`src/rtl/cnt_pkg.sv`:
```
// Shared constants for the counter snapshot reader.
//   CNT_DW      width of the counter value / snapshot data
//   SNAP_DEPTH  number of snapshot FIFO entries (power of 2, >= 2)
package cnt_pkg;

    localparam int CNT_DW     = 8;
    localparam int SNAP_DEPTH = 4;

endpackage : cnt_pkg

```
`src/rtl/snap_fifo.sv`:
```
// Snapshot FIFO with a registered read port.
//   clk, reset   clock / asynchronous active-low reset
//   push_req     write request (wdata), may be refused when full
//   rd           pop request, ignored while empty
//   wdata        data written on an accepted push
//   push_acc     1 when this cycle's push_req is accepted
//   push_drop    1 when push_req is refused (full, no pop this cycle)
//   rdata        popped entry, registered, holds between pops
//   rvalid       1-cycle pulse, cycle after an accepted rd
//   empty, full  registered flags derived from level
//   level        entries held, 0..DEPTH
//
// Read handshake: rd is a request with no ready/backpressure; it is
// accepted exactly when the FIFO is not empty at that edge. An accepted
// rd produces rvalid=1 with rdata on the next cycle only. rdata is not
// touched by refused reads. There is no write-to-read bypass: an entry
// pushed this cycle can be popped at the earliest next cycle.
module snap_fifo #(
    parameter int DW    = 8,
    parameter int DEPTH = 4,
    parameter int AW    = $clog2(DEPTH)
) (
    input  logic          clk,
    input  logic          reset,
    input  logic          push_req,
    input  logic          rd,
    input  logic [DW-1:0] wdata,
    output logic          push_acc,
    output logic          push_drop,
    output logic [DW-1:0] rdata,
    output logic          rvalid,
    output logic          empty,
    output logic          full,
    output logic [AW:0]   level
);

    localparam logic [AW:0] FULL_LVL = (AW + 1)'(DEPTH);

    logic [DW-1:0] mem [DEPTH];
    logic [AW-1:0] wp;
    logic [AW-1:0] rp;
    logic          pop_ok;
    logic [AW:0]   level_nxt;

    // A push into a full FIFO is still accepted if a pop frees a slot
    // in the same cycle.
    assign pop_ok    = rd & ~empty;
    assign push_acc  = push_req & (~full | pop_ok);
    assign push_drop = push_req & full & ~pop_ok;

    always_comb begin
        level_nxt = level;
        case ({push_acc, pop_ok})
            2'b10:   level_nxt = level + 1'b1;
            2'b01:   level_nxt = level - 1'b1;
            default: level_nxt = level;
        endcase
    end

    always_ff @(posedge clk or negedge reset) begin
        if (!reset) begin
            wp     <= '0;
            rp     <= '0;
            level  <= '0;
            empty  <= 1'b1;
            full   <= 1'b0;
            rdata  <= '0;
            rvalid <= 1'b0;
        end else begin
            // Pointers wrap naturally because DEPTH is a power of 2.
            if (push_acc) wp <= wp + 1'b1;
            if (pop_ok) begin
                rp    <= rp + 1'b1;
                rdata <= mem[rp];
            end
            rvalid <= pop_ok;
            level  <= level_nxt;
            empty  <= (level_nxt == '0);
            full   <= (level_nxt == FULL_LVL);
        end
    end

    // Storage needs no reset; entries are only read after being written.
    always_ff @(posedge clk) begin
        if (push_acc) mem[wp] <= wdata;
    end

endmodule : snap_fifo

```
`src/rtl/cnt_snapshot_reader.sv`:
```
// Read-side companion of the writable counter: samples data_cnt on an
// explicit strobe or automatically on value change, buffers snapshots in
// a small FIFO and returns them over a rd/rvalid handshake.
//   clk       system clock
//   reset     asynchronous active-low reset
//   data_cnt  counter value to sample
//   capture   1-cycle strobe: push data_cnt this cycle
//   auto_en   also push whenever data_cnt differs from the last pushed value
//   rd        pop request (accepted when not empty)
//   clr_ovf   clears the overflow flag (a same-cycle set wins)
//   rdata     popped snapshot, valid while rvalid=1
//   rvalid    1-cycle pulse, cycle after an accepted rd
//   empty     FIFO empty
//   full      FIFO full
//   level     entries held, 0..DEPTH
//   overflow  sticky: push attempted while full and no pop
module cnt_snapshot_reader
    import cnt_pkg::*;
#(
    parameter int DW    = CNT_DW,
    parameter int DEPTH = SNAP_DEPTH,
    parameter int AW    = $clog2(DEPTH)
) (
    input  logic          clk,
    input  logic          reset,
    input  logic [DW-1:0] data_cnt,
    input  logic          capture,
    input  logic          auto_en,
    input  logic          rd,
    input  logic          clr_ovf,
    output logic [DW-1:0] rdata,
    output logic          rvalid,
    output logic          empty,
    output logic          full,
    output logic [AW:0]   level,
    output logic          overflow
);

    logic [DW-1:0] last_val;
    logic          last_vld;
    logic          push_req;
    logic          push_acc;
    logic          push_drop;

    // last_vld=0 forces the first auto sample after reset to push. Only
    // accepted pushes update last_val, so a dropped value keeps retrying.
    assign push_req = capture | (auto_en & (~last_vld | (data_cnt != last_val)));

    snap_fifo #(
        .DW    (DW),
        .DEPTH (DEPTH),
        .AW    (AW)
    ) u_fifo (
        .clk       (clk),
        .reset     (reset),
        .push_req  (push_req),
        .rd        (rd),
        .wdata     (data_cnt),
        .push_acc  (push_acc),
        .push_drop (push_drop),
        .rdata     (rdata),
        .rvalid    (rvalid),
        .empty     (empty),
        .full      (full),
        .level     (level)
    );

    always_ff @(posedge clk or negedge reset) begin
        if (!reset) begin
            last_val <= '0;
            last_vld <= 1'b0;
        end else if (push_acc) begin
            last_val <= data_cnt;
            last_vld <= 1'b1;
        end
    end

    always_ff @(posedge clk or negedge reset) begin
        if (!reset) begin
            overflow <= 1'b0;
        end else if (push_drop) begin
            overflow <= 1'b1;
        end else if (clr_ovf) begin
            overflow <= 1'b0;
        end
    end

endmodule : cnt_snapshot_reader

```
`config.mk`:
```
export PLATFORM = ihp-sg13g2
export DESIGN_NAME = cnt_snapshot_reader
export DESIGN_NICKNAME = d
export VERILOG_FILES = /design/src/rtl/cnt_pkg.sv /design/src/rtl/snap_fifo.sv /design/src/rtl/cnt_snapshot_reader.sv
export SDC_FILE = /design/constraint.sdc
export NUM_CORES = 1
export LEC_CHECK = 0
export BUFFER_PORTS_ARGS = -buffer_cell sg13g2_buf_2
export CAP_MARGIN = 20
export CELL_PAD_IN_SITES_DETAIL_PLACEMENT = 0
export CELL_PAD_IN_SITES_GLOBAL_PLACEMENT = 1
export CORE_MARGIN = 20
export CORE_UTILIZATION = 40
export CTS_CLUSTER_DIAMETER = 200
export DETAILED_ROUTE_END_ITERATION = 8
export GPL_ROUTABILITY_DRIVEN = 0
export GPL_TIMING_DRIVEN = 0
export PLACE_DENSITY_LB_ADDON = 0.3
export SLEW_MARGIN = 0
export SYNTH_ARGS = -nofsm -noshare
export SYNTH_HDL_FRONTEND = slang
export SYNTH_SLANG_ARGS = --single-unit
```
`constraint.sdc`:
```
create_clock -name clk -period 1.4 [get_ports clk]
set_clock_uncertainty 0.1 [all_clocks]
set_input_delay 0.14 -clock clk [delete_from_list [all_inputs] [get_ports clk]]
set_output_delay 0.14 -clock clk [all_outputs]
set_load 0.05 [all_outputs]
```
Yosys cells after proc, flatten, opt, wreduce, memory -nomap -nowiden
Memories as Yosys holds them, arrays and structs flattened. A register that Yosys moved wholly into a read port is not among the register bits.
Index checks and enable logic that the tools add are counted.

storage, ports and cells
  flip-flop bits (word level) = 20
  memory bits (writable) = 32
  output and inout port bits = 15
  logic and storage cells = 38
  memories = 1

memory list
  name        depth  width  rd ports  clocked after memory_dff  wr ports  RTL line         source
  u_fifo.mem  4      8      1         1                         1         snap_fifo.sv:39  logic [DW-1:0] mem [DEPTH];

operators by class
  add/sub/neg operators = 4
  equality and inequality tests = 4
  multiplexer cells = 5
  bitwise operators = 12
  reduce and logical (&&, ||, !) cells = 3

operators with widths
  kind                   number
  $ne A8 B8 Y1           1
  $pmux W3 S2            1
  $and A1 B1 Y1          5
  $add A2 B1 Y2 const B  2
  $mux W1                4
  $not A1 Y1             4
  $add A3 B1 Y3 const B  1
  $eq A3 B3 Y1 const B   1
  $logic_not A3 Y1       1
  $or A1 B1 Y1           3
  $sub A3 B1 Y3 const B  1
  $eq A2 B1 Y1 const B   1
  $eq A2 B2 Y1 const B   1
  $reduce_bool A2 Y1     1
  $logic_not A1 Y1       1

Depth between registers and ports, before layout
Gate-level depths: netlist of run 1.

  depth after elaboration = 8
  gate-level depth with buffers = 7

By module
A second synthesis of run 1 with hierarchy kept.

unflattened totals
  cells, all modules = 181
  area total of the unflattened synthesis = 4819.0 um2

by module, submodules not included
  module               times used  cells each  area each (um2)  sequential area each (um2)
  snap_fifo            1           141         3942.7           2449.4
  cnt_snapshot_reader  1           40          876.4            489.9

Least setup slack after synthesis of run 1
No wires, ideal clock.

  path kind = flip-flop to flip-flop
  from = register u_fifo.level[0]
  to = register u_fifo.level[1]
  arrival = 1078 ps
  required time = 1169 ps
  setup slack = 91 ps
  cell stages (with the launch flop) = 7
  period minus slack after synthesis = 1309 ps
  path through = dfrbpq_1 buf_1 inv_1 nor4_1 a22oi_1 nand3_1 xor2_1

on the way
  longest elaborated chain between the ends = 2
  elaborated cells on any way between the ends = 3
  classes of those cells = 2 x add/sub; 1 x mux

ends and longest elaborated chain
  item                                                   RTL line                          source
  start: declaration                                     snap_fifo.sv:34                   output logic [AW:0] level
  start signal: assignment                               snap_fifo.sv:77                   level <= level_nxt;
  $sub A3 B1 Y3 / $add A3 B1 Y3 (equally long branches)  snap_fifo.sv:55, snap_fifo.sv:54
  $pmux W3 S2 (*)                                        snap_fifo.sv:53                   case ({push_acc, pop_ok})
  named net u_fifo.level_nxt[1]                          snap_fifo.sv:43                   logic [AW:0] level_nxt;

The timed path passes the listed nets; every way through them passes the cells marked *.
A chain may end at the register's enable or synchronous reset.

Worst setup path after layout of run 1
  from = register last_val[1]
  to = register last_val[6]

on the way
  longest elaborated chain between the ends = 5

ends and longest elaborated chain
  item                      RTL line                   source
  start: declaration        cnt_snapshot_reader.sv:39  logic [DW-1:0] last_val;
  start signal: assignment  cnt_snapshot_reader.sv:73  last_val <= data_cnt;
  $ne A8 B8 Y1              cnt_snapshot_reader.sv:47  assign push_req = capture | (auto_en & (~last_vld | (data_cnt != last_val)));
  $or A1 B1 Y1              cnt_snapshot_reader.sv:47
  $and A1 B1 Y1             cnt_snapshot_reader.sv:47
  $or A1 B1 Y1              cnt_snapshot_reader.sv:47
  $and A1 B1 Y1             snap_fifo.sv:48            assign push_acc = push_req & (~full | pop_ok);

No other way between the ends.

==> impl_metrics.yaml, run 1 <==
die:
  num_rows: 29
  core_mm2: 0.0124
  die_h_um: 153
  die_area_mm2: 0.0235
  taps: 0
  floorplan.initialDensity: 0.416
  die_x_um: 153
  ios: 29
cts:
  root_buffer: "buf_4"
  ctsHtreeMaxLevel: 4
  tritoncts: "built"
  clockBufferDepth: 2
  cts_made_buffers: 17
  clock_sinks: 60
  path_clk_slew_ps: 30
  clkLatencyLatePin_ps: 330
worst_setup_path:
  cp-endpoint: "last_val[6]"
  crit_required_ps: 1510
  timing.rr.start: "last_val[1]"
  ff2ff_setup_slack_ps: 0.6
  crit_fanout: 8
  worst-setup-path-type: "reg2reg"
  worstSetupStartpoint: "last_val[1]"
  end_kind: "register"
  worst-r2r-cell-count: 8
  cp-start-kind: "register"
  worstPathArrival_ps: 1510
  worstReg2RegEnd: "last_val[6]"
synth:
  synthDistinctLibCells: 34
  synth_cells: 215
  yosysSeqAreaShare: 0.572
  ys_ff_latch: 60
  syn_avg_cell_area_um2: 23.9
  synth_area_mm2: 0.00514
  synthFlopType: "dfrbpq_1"
  yosysWarningCount: 1
sta:
  rsz0062_at_grt: "yes"
  period_needed_ps: 1400
  drv_fanout: 1
  fmax_mhz: 715
  tightest_slew_ps: 441
  worst_hold_slack_ps: 41.2
  layout_setup_ws_ps: 0.618
  finalHoldViolations: 0
  slew_viol_final: 0
  setup_viol: 0
  fin_crit_sh: 1.00
  maxSlewHeadroom: 0.824
global_route:
  metal3_usage: 0.0809
  grtUsagemetal2: 0.149
  grt_first_pass_wirelength_mm: 13.9
  use_metal4: 0
  groute.usage.overall: 0.0553
  grt_overflow: 0
  antenna_found_initial: 0
  grt_pass1_vias: 2032
  grt_max_degree: 17
  busiest_layer: "Metal2"
status:
  status: "complete, but fails checks"
  violations: "fanout limit"
cells_and_area:
  layout_commonest_cell: "dfrbpq_1"
  final_util: 0.523
  diodes: 0
  area_growth_pct: 25.7
  n_fill_cell: 686
  final_nets: 343
  stdcell_count: 331
  drive_gt1_frac: 0.199
  final_cell_mix: "dfrbpq_1 (57), mux2_1 (48), tiehi (32)"
placed_design:
  io_buffers: 28
  dp.cells: 286
  dp_hpwl_mm: 6.20
  place_ws_ps: -437
route:
  drt_wl_total_mm: 9.11
  dr.pass1.iters: 4
  dr_total_vias: 1968
  wl_metal2_mm: 5.03
  drt_iter0_markers: 144
  drc: 0
  dr_wl_metal3_mm: 3.88
  routed-wl-metal4_um: 194
  wl_per_cell_um: 27.5
  routed_via_density: 5.95
  detail-route-antenna-nets: 0
power:
  p_leak_nw: 412
  pwr_density_cell_mw_per_mm2: 1130
  max-vdd-ir-drop_uv: 8170
job:
  max_cap_violations: 0
min_path:
  worst_hold_path_type: "in2reg"
## timing repair
action / CTS / global route
setup buffers: 10 / 7
gates resized for setup: 9 / 9
endpoints found under the hold margin: 41 / 0
setup endpoints to repair: 41 / 53
hold buffers: 10 / 0
pin swaps: 2 / 5
## routing by layer
metal   up-vias  part of all wire
Metal4        0             0.021
Metal3       40              0.43
Metal5        -                 0
Metal1     1040                 -
Metal2      888              0.55
## kinds of logic after synthesis
logic type | Yosys count | synth area share
compound gates | 12 | 0.0226
xor+xnor | 13 | 0.0367
buf+inv | 19 | 0.0346
flops | 60 | 0.572
mux | 56 | 0.229
other cells | 1 | 0.00141
simple gates | 54 | 0.104
## worst min-delay path by stage
stage,start,end,slack (ps),depth (start not counted)
after global placement,last_vld,last_vld,170,1
after detailed placement,last_vld,last_vld,180,1
after global routing,rd,u_fifo.rp[0],40,4
after floorplan,clr_ovf,overflow,120,1
after CTS,capture,u_fifo.level[0],80,6
final,rd,u_fifo.rp[0],40,4
## layout make-up
cell class | count | area [um^2] | share of cell area
timing repair buffer | 65 | 659 | 0.102
sequential | 60 | 2940 | 0.456
inverter | 8 | 43.5 | 0.00674
tie | 32 | 232 | 0.0359
clock buffer | 17 | 392 | 0.0607
clock inverter | 4 | 21.8 | 0.00337
multi-input combinational | 135 | 2020 | 0.313
buffer | 10 | 143 | 0.0222
## state kept, by name, summed over array words and instances, names as in the netlist, 2 cells and up
register and cells:
last_val 8, u_fifo.level 3, u_fifo.mem 32, u_fifo.rdata 8
u_fifo.rp 2, u_fifo.wp 2
## critical path, cell delays in order (launching register included)
cell,delay [ps]
dfrbpq_1,190
xnor2_1,110
and4_2,210
nand3_1,110
buf_4,110
buf_8,80
nand3_1,80
buf_8,120
mux2_1,160
## synth_stat cells (all sizes together) (2+ instances only)
cell,count,area share
dfrbpq,60,0.57
mux2,48,0.17
nand4,12,0.025
buf,11,0.026
nor2,10,0.014
xnor2,9,0.025
inv,8,0.0085
mux4,8,0.059
o21ai,8,0.014
nor3,7,0.014
nand3,6,0.011
nand2,5,0.0085
xor2,4,0.011
a21oi,2,0.0035
and2,2,0.0039
and4,2,0.0060
nand3b,2,0.0049
nor4,2,0.0042
## stage by stage
stage          power [mW]  cell area, um^2  TNS [ps]
2_1_floorplan        5.34             5370         0
3_3_place_gp         5.83             5620     -1160
3_5_place_dp         5.88             5710     -9630
4_1_cts              7.32             6400         0
5_1_grt              7.63             6460      -955
6_report             7.32             6460         0
## where the power goes
| group | switching, mW | internal (mW) |
|---|---|---|
| registers | 0.273 | 3.40 |
| clock network | 0.494 | 0.868 |
| logic | 1.06 | 1.23 |
Power figures use the tool's default switching activity.
==> inputs of run 2 (changes only) <==
CTS_BUF_LIST = sg13g2_buf_8   (was unset)
==> impl_metrics.yaml, run 2 (synthesis gave the netlist of run 1 again) <==
sta:
  setup_viol: 0
  fin_crit_sh: 0.984
  fmax_mhz: 726
  fin_setup_tns_ps: 0
  layout_setup_ws_ps: 21.7
  rsz0062_at_grt: "yes"
  slew_viol_final: 0
  finalHoldViolations: 0
  maxSlewHeadroom: 0.830
  tightest_slew_ps: 428
  drv_fanout: 1
  worst_hold_slack_ps: 52.0
  period_needed_ps: 1380
cts:
  tritoncts: "built"
  cts_made_buffers: 17
  path_clk_slew_ps: 30
  clock_sinks: 60
  clkLatencyLatePin_ps: 220
  root_buffer: "buf_8"
  clockBufferDepth: 2
  ctsHtreeMaxLevel: 4
die:
  core_mm2: 0.0124
  die_h_um: 153
  num_rows: 29
  taps: 0
  floorplan.initialDensity: 0.416
  die_area_mm2: 0.0235
  die_x_um: 153
  ios: 29
worst_setup_path:
  ff2ff_setup_slack_ps: 20
  crit_path_cell_trace: "xnor2_1 > and4_2 > nand3_1 > buf_4 > buf_8 > nand3_1 > buf_8 > mux2_1"
  timing.rr.start: "last_val[5]"
  slowest_stage: "and4_2"
  worst-r2r-cell-count: 8
  path_delay_family: "simple AND/OR/NAND/NOR gates"
  worstPathArrival_ps: 1380
  path_buf_inv: 3
  worstReg2RegEnd: "last_val[2]"
  worst-setup-path-type: "reg2reg"
  cp-start-kind: "register"
  cpPeakStageDelay_ps: 210
  crit_required_ps: 1410
  crit_fanout: 8
  end_kind: "register"
cells_and_area:
  layout_commonest_cell: "dfrbpq_1"
  drive_gt1_frac: 0.202
  final_cell_mix: "dfrbpq_1 (58), mux2_1 (48), tiehi (32)"
  area_growth_pct: 22.8
  final_nets: 333
  final_area_mm2: 0.00631
  top_register: "u_fifo.mem"
  n_fill_cell: 692
  stdcell_count: 321
  diodes: 0
  top_regs: "u_fifo.mem x32, last_val x8, u_fifo.rdata x8"
  final_util: 0.511
  largest_reg_flops: 32
route:
  dr_total_vias: 1892
  detail-route-antenna-nets: 0
  drt_wl_total_mm: 8.81
  routed_via_density: 5.89
  wl_per_cell_um: 27.4
  dr.pass1.iters: 4
  drt_iter0_markers: 116
  drc: 0
global_route:
  grt_max_degree: 17
  grt_first_pass_wirelength_mm: 13.4
  grt_overflow: 0
  groute.usage.overall: 0.0536
  grt_pass1_vias: 1978
  antenna_found_initial: 0
status:
  status: "complete, but fails checks"
  violations: "fanout limit"
placed_design:
  post_dp_cell_area_mm2: 0.00571
  dp.cells: 286
  io_buffers: 28
  place_ws_ps: -437
  dp_hpwl_mm: 6.20
power:
  total_power_mw: 7.31
  p_leak_nw: 418
  pwr_density_cell_mw_per_mm2: 1160
  max-vdd-ir-drop_uv: 7800
min_path:
  min_to: "last_val[0]"
  whs_path_depth: 2
  min_from: "data_cnt[0]"
  worst_hold_path_type: "in2reg"
job:
  max_cap_violations: 0
run 2: final cells by class:
cell class / count / area, um^2 / area share
plain buffers: 10 / 143 / 0.0227
clock buffers: 17 / 401 / 0.0635
clock inverters: 4 / 21.8 / 0.00345
inverters: 8 / 43.5 / 0.00690
multi-input cells: 135 / 2020 / 0.321
flip-flops and latches: 60 / 2940 / 0.466
tie cells: 32 / 232 / 0.0368
repair buffers: 55 / 504 / 0.0799
run 2: worst register-to-register path: cells and delay by family, from the launching register on:
family                 cells  stage delay (ps)
XOR/XNOR                   1              100
multiplexers               1              160
flip-flops                 1              180
buffers and inverters      3              310
AND/OR/NAND/NOR            3              410
run 2: timing repair:
item,4_1_cts,5_1_grt
setup buffers,10,6
hold endpoints to repair,1,0
endpoints found under the setup margin,41,53
resized for setup,9,8
hold buffers,1,0
pin swaps,2,6
run 2: per-layer routing:
| layer | wire (um) | up-vias | GRT usage |
|---|---|---|---|
| Metal5 | 0 | - | 0 |
| Metal4 | 96 | 0 | 0 |
| Metal3 | 3780 | 27 | 0.0793 |
| Metal2 | 4940 | 846 | 0.143 |
| Metal1 | - | 1019 | - |
run 2: worst max path at each step:
stage,from,to,slack (ps),cells after the start
after CTS,u_fifo.empty,u_fifo.empty,3,8
after global routing,last_val[5],last_val[1],-60,8
after floorplan,u_fifo.level[0],u_fifo.level[1],90,6
final,last_val[5],last_val[2],20,8
after detailed placement,data_cnt[5],last_val[2],-440,10
after global placement,data_cnt[7],u_fifo.mem[0][5],-60,8
run 2: power breakdown:
group | total, mW | switching [mW] | internal, mW
registers | 3.67 | 0.273 | 3.40
logic | 2.26 | 1.05 | 1.21
clock network | 1.38 | 0.494 | 0.889
==> inputs of run 3 (changes only) <==
PLACE_DENSITY_LB_ADDON = 0.15   (was 0.3)
==> impl_metrics.yaml, run 3 (synthesis gave the netlist of run 1 again) <==
worst_setup_path:
  ff2ff_setup_slack_ps: 60
  cp_common_cell: "nand3_1"
  timing.rr.start: "last_val[5]"
  worstPathArrival_ps: 1340
  worst-setup-path-type: "reg2reg"
  cp-start-kind: "register"
  crit_path_cell_trace: "xnor2_1 > and4_2 > nand3_1 > buf_4 > nand3_1 > buf_8 > buf_16 > mux2_1"
  slowest_stage: "and4_2"
  path_buf_inv: 3
  worst-r2r-cell-count: 8
  end_kind: "register"
  worstReg2RegEnd: "last_val[4]"
  cpPeakStageDelay_ps: 220
  crit_fanout: 8
  path_delay_family: "simple AND/OR/NAND/NOR gates"
  crit_required_ps: 1400
die:
  die_h_um: 153
  core_mm2: 0.0124
  taps: 0
  floorplan.initialDensity: 0.416
  num_rows: 29
  ios: 29
  die_area_mm2: 0.0235
  die_x_um: 153
global_route:
  grt_first_pass_wirelength_mm: 13.6
  groute.usage.overall: 0.0544
  grt_pass1_vias: 2018
  grt_max_degree: 17
  grt_overflow: 0
  antenna_found_initial: 0
cts:
  clkLatencyLatePin_ps: 220
  ctsHtreeMaxLevel: 4
  clock_sinks: 60
  tritoncts: "built"
  cts_made_buffers: 17
  clockBufferDepth: 2
  path_clk_slew_ps: 30
  root_buffer: "buf_8"
route:
  drt_wl_total_mm: 8.90
  dr.pass1.iters: 4
  drc: 0
  dr_wl_metal3_mm: 3.99
  wl_metal2_mm: 4.77
  wl_per_cell_um: 27.9
  routed.top_layer: "Metal5"
  routed_via_density: 5.97
  dr_total_vias: 1903
  detail-route-antenna-nets: 0
  drt_iter0_markers: 82
  routed-wl-metal4_um: 123
cells_and_area:
  area_growth_pct: 23.4
  top_register: "u_fifo.mem"
  top_regs: "u_fifo.mem x32, last_val x8, u_fifo.rdata x8"
  multi_input_area_mm2: 0.00202
  drive_gt1_frac: 0.207
  seq_area_mm2: 0.00294
  layout_commonest_cell: "dfrbpq_1"
  stdcell_count: 319
  largest_reg_flops: 32
  final_nets: 331
  final_cell_mix: "dfrbpq_1 (58), mux2_1 (48), tiehi (32)"
  diodes: 0
  n_fill_cell: 676
sta:
  period_needed_ps: 1340
  finalHoldViolations: 0
  setup_viol: 0
  drv_fanout: 1
  rsz0062_at_grt: "yes"
  maxSlewHeadroom: 0.874
  fmax_mhz: 748
  fin_crit_sh: 0.955
  tightest_slew_ps: 316
  slew_viol_final: 0
  layout_setup_ws_ps: 63.7
power:
  p_leak_nw: 423
  pwr_density_cell_mw_per_mm2: 1160
  max-vdd-ir-drop_uv: 9430
status:
  violations: "fanout limit"
  status: "complete, but fails checks"
min_path:
  worst_hold_path_type: "in2reg"
  whs_path_depth: 2
  min_to: "u_fifo.mem[2][1]"
  min_from: "data_cnt[1]"
placed_design:
  dp_hpwl_mm: 6.37
  dp.cells: 286
  io_buffers: 28
  place_ws_ps: -443
job:
  max_cap_violations: 0
==> run 3: cell types whose count changed in the layout (fill, tap and decap cells not counted), sizes merged <==
cell / previous run / this run
buf: 81 / 78
dlygate4sd3: 1 / 2
==> run 3: layer usage <==
metal	vias to the layer above	global-route usage
Metal5	-	0
Metal4	3	0.000194
Metal3	26	0.0887
Metal1	1016	-
Metal2	858	0.134
==> run 3: how the worst max path moves through the flow <==
stage                               start               end  cells past startpoint
final                         last_val[5]       last_val[4]                      8
after global routing          last_val[5]       last_val[3]                      8
after CTS                     last_val[3]  u_fifo.mem[0][1]                      8
after detailed placement      data_cnt[5]       last_val[7]                     10
after global placement        data_cnt[5]  u_fifo.mem[2][0]                      8
after floorplan           u_fifo.level[0]   u_fifo.level[1]                      6
==> run 3: through the flow <==
| stage | power [mW] | utilization | instance area (um^2) | TNS [ps] | hold slack (ps) |
|---|---|---|---|---|---|
| 2_1_floorplan | 5.34 | - | 5370 | 0 | 122 |
| 3_3_place_gp | 5.84 | 0.455 | 5620 | -1630 | 172 |
| 3_5_place_dp | 5.90 | 0.462 | 5710 | -10180 | 172 |
| 4_1_cts | 7.38 | 0.510 | 6310 | 0 | 44.0 |
| 5_1_grt | 7.68 | 0.513 | 6350 | -177 | 39.5 |
| 6_report | 7.36 | 0.513 | 6350 | 0 | 53.7 |
==> run 3: repair_timing <==
item | CTS | global route
pin swaps | 4 | 4
gates resized for setup | 13 | 7
hold buffers | 2 | 0
setup buffers | 10 | 3
setup endpoints to repair | 43 | 50
endpoints found under the hold margin | 2 | 0
==> run 3: area by class of cell <==
type	instances	share of cell area
buffer	11	0.0277
clock buffer	17	0.0632
clock inverter	4	0.00343
inverter	8	0.00686
multi-input combinational	135	0.319
sequential	60	0.464
tie	32	0.0366
timing repair buffer	52	0.0795
==> run 3: power by group <==
part | switching, mW | internal, mW
sequential | 0.272 | 3.40
clock | 0.493 | 0.889
combinational | 1.06 | 1.25
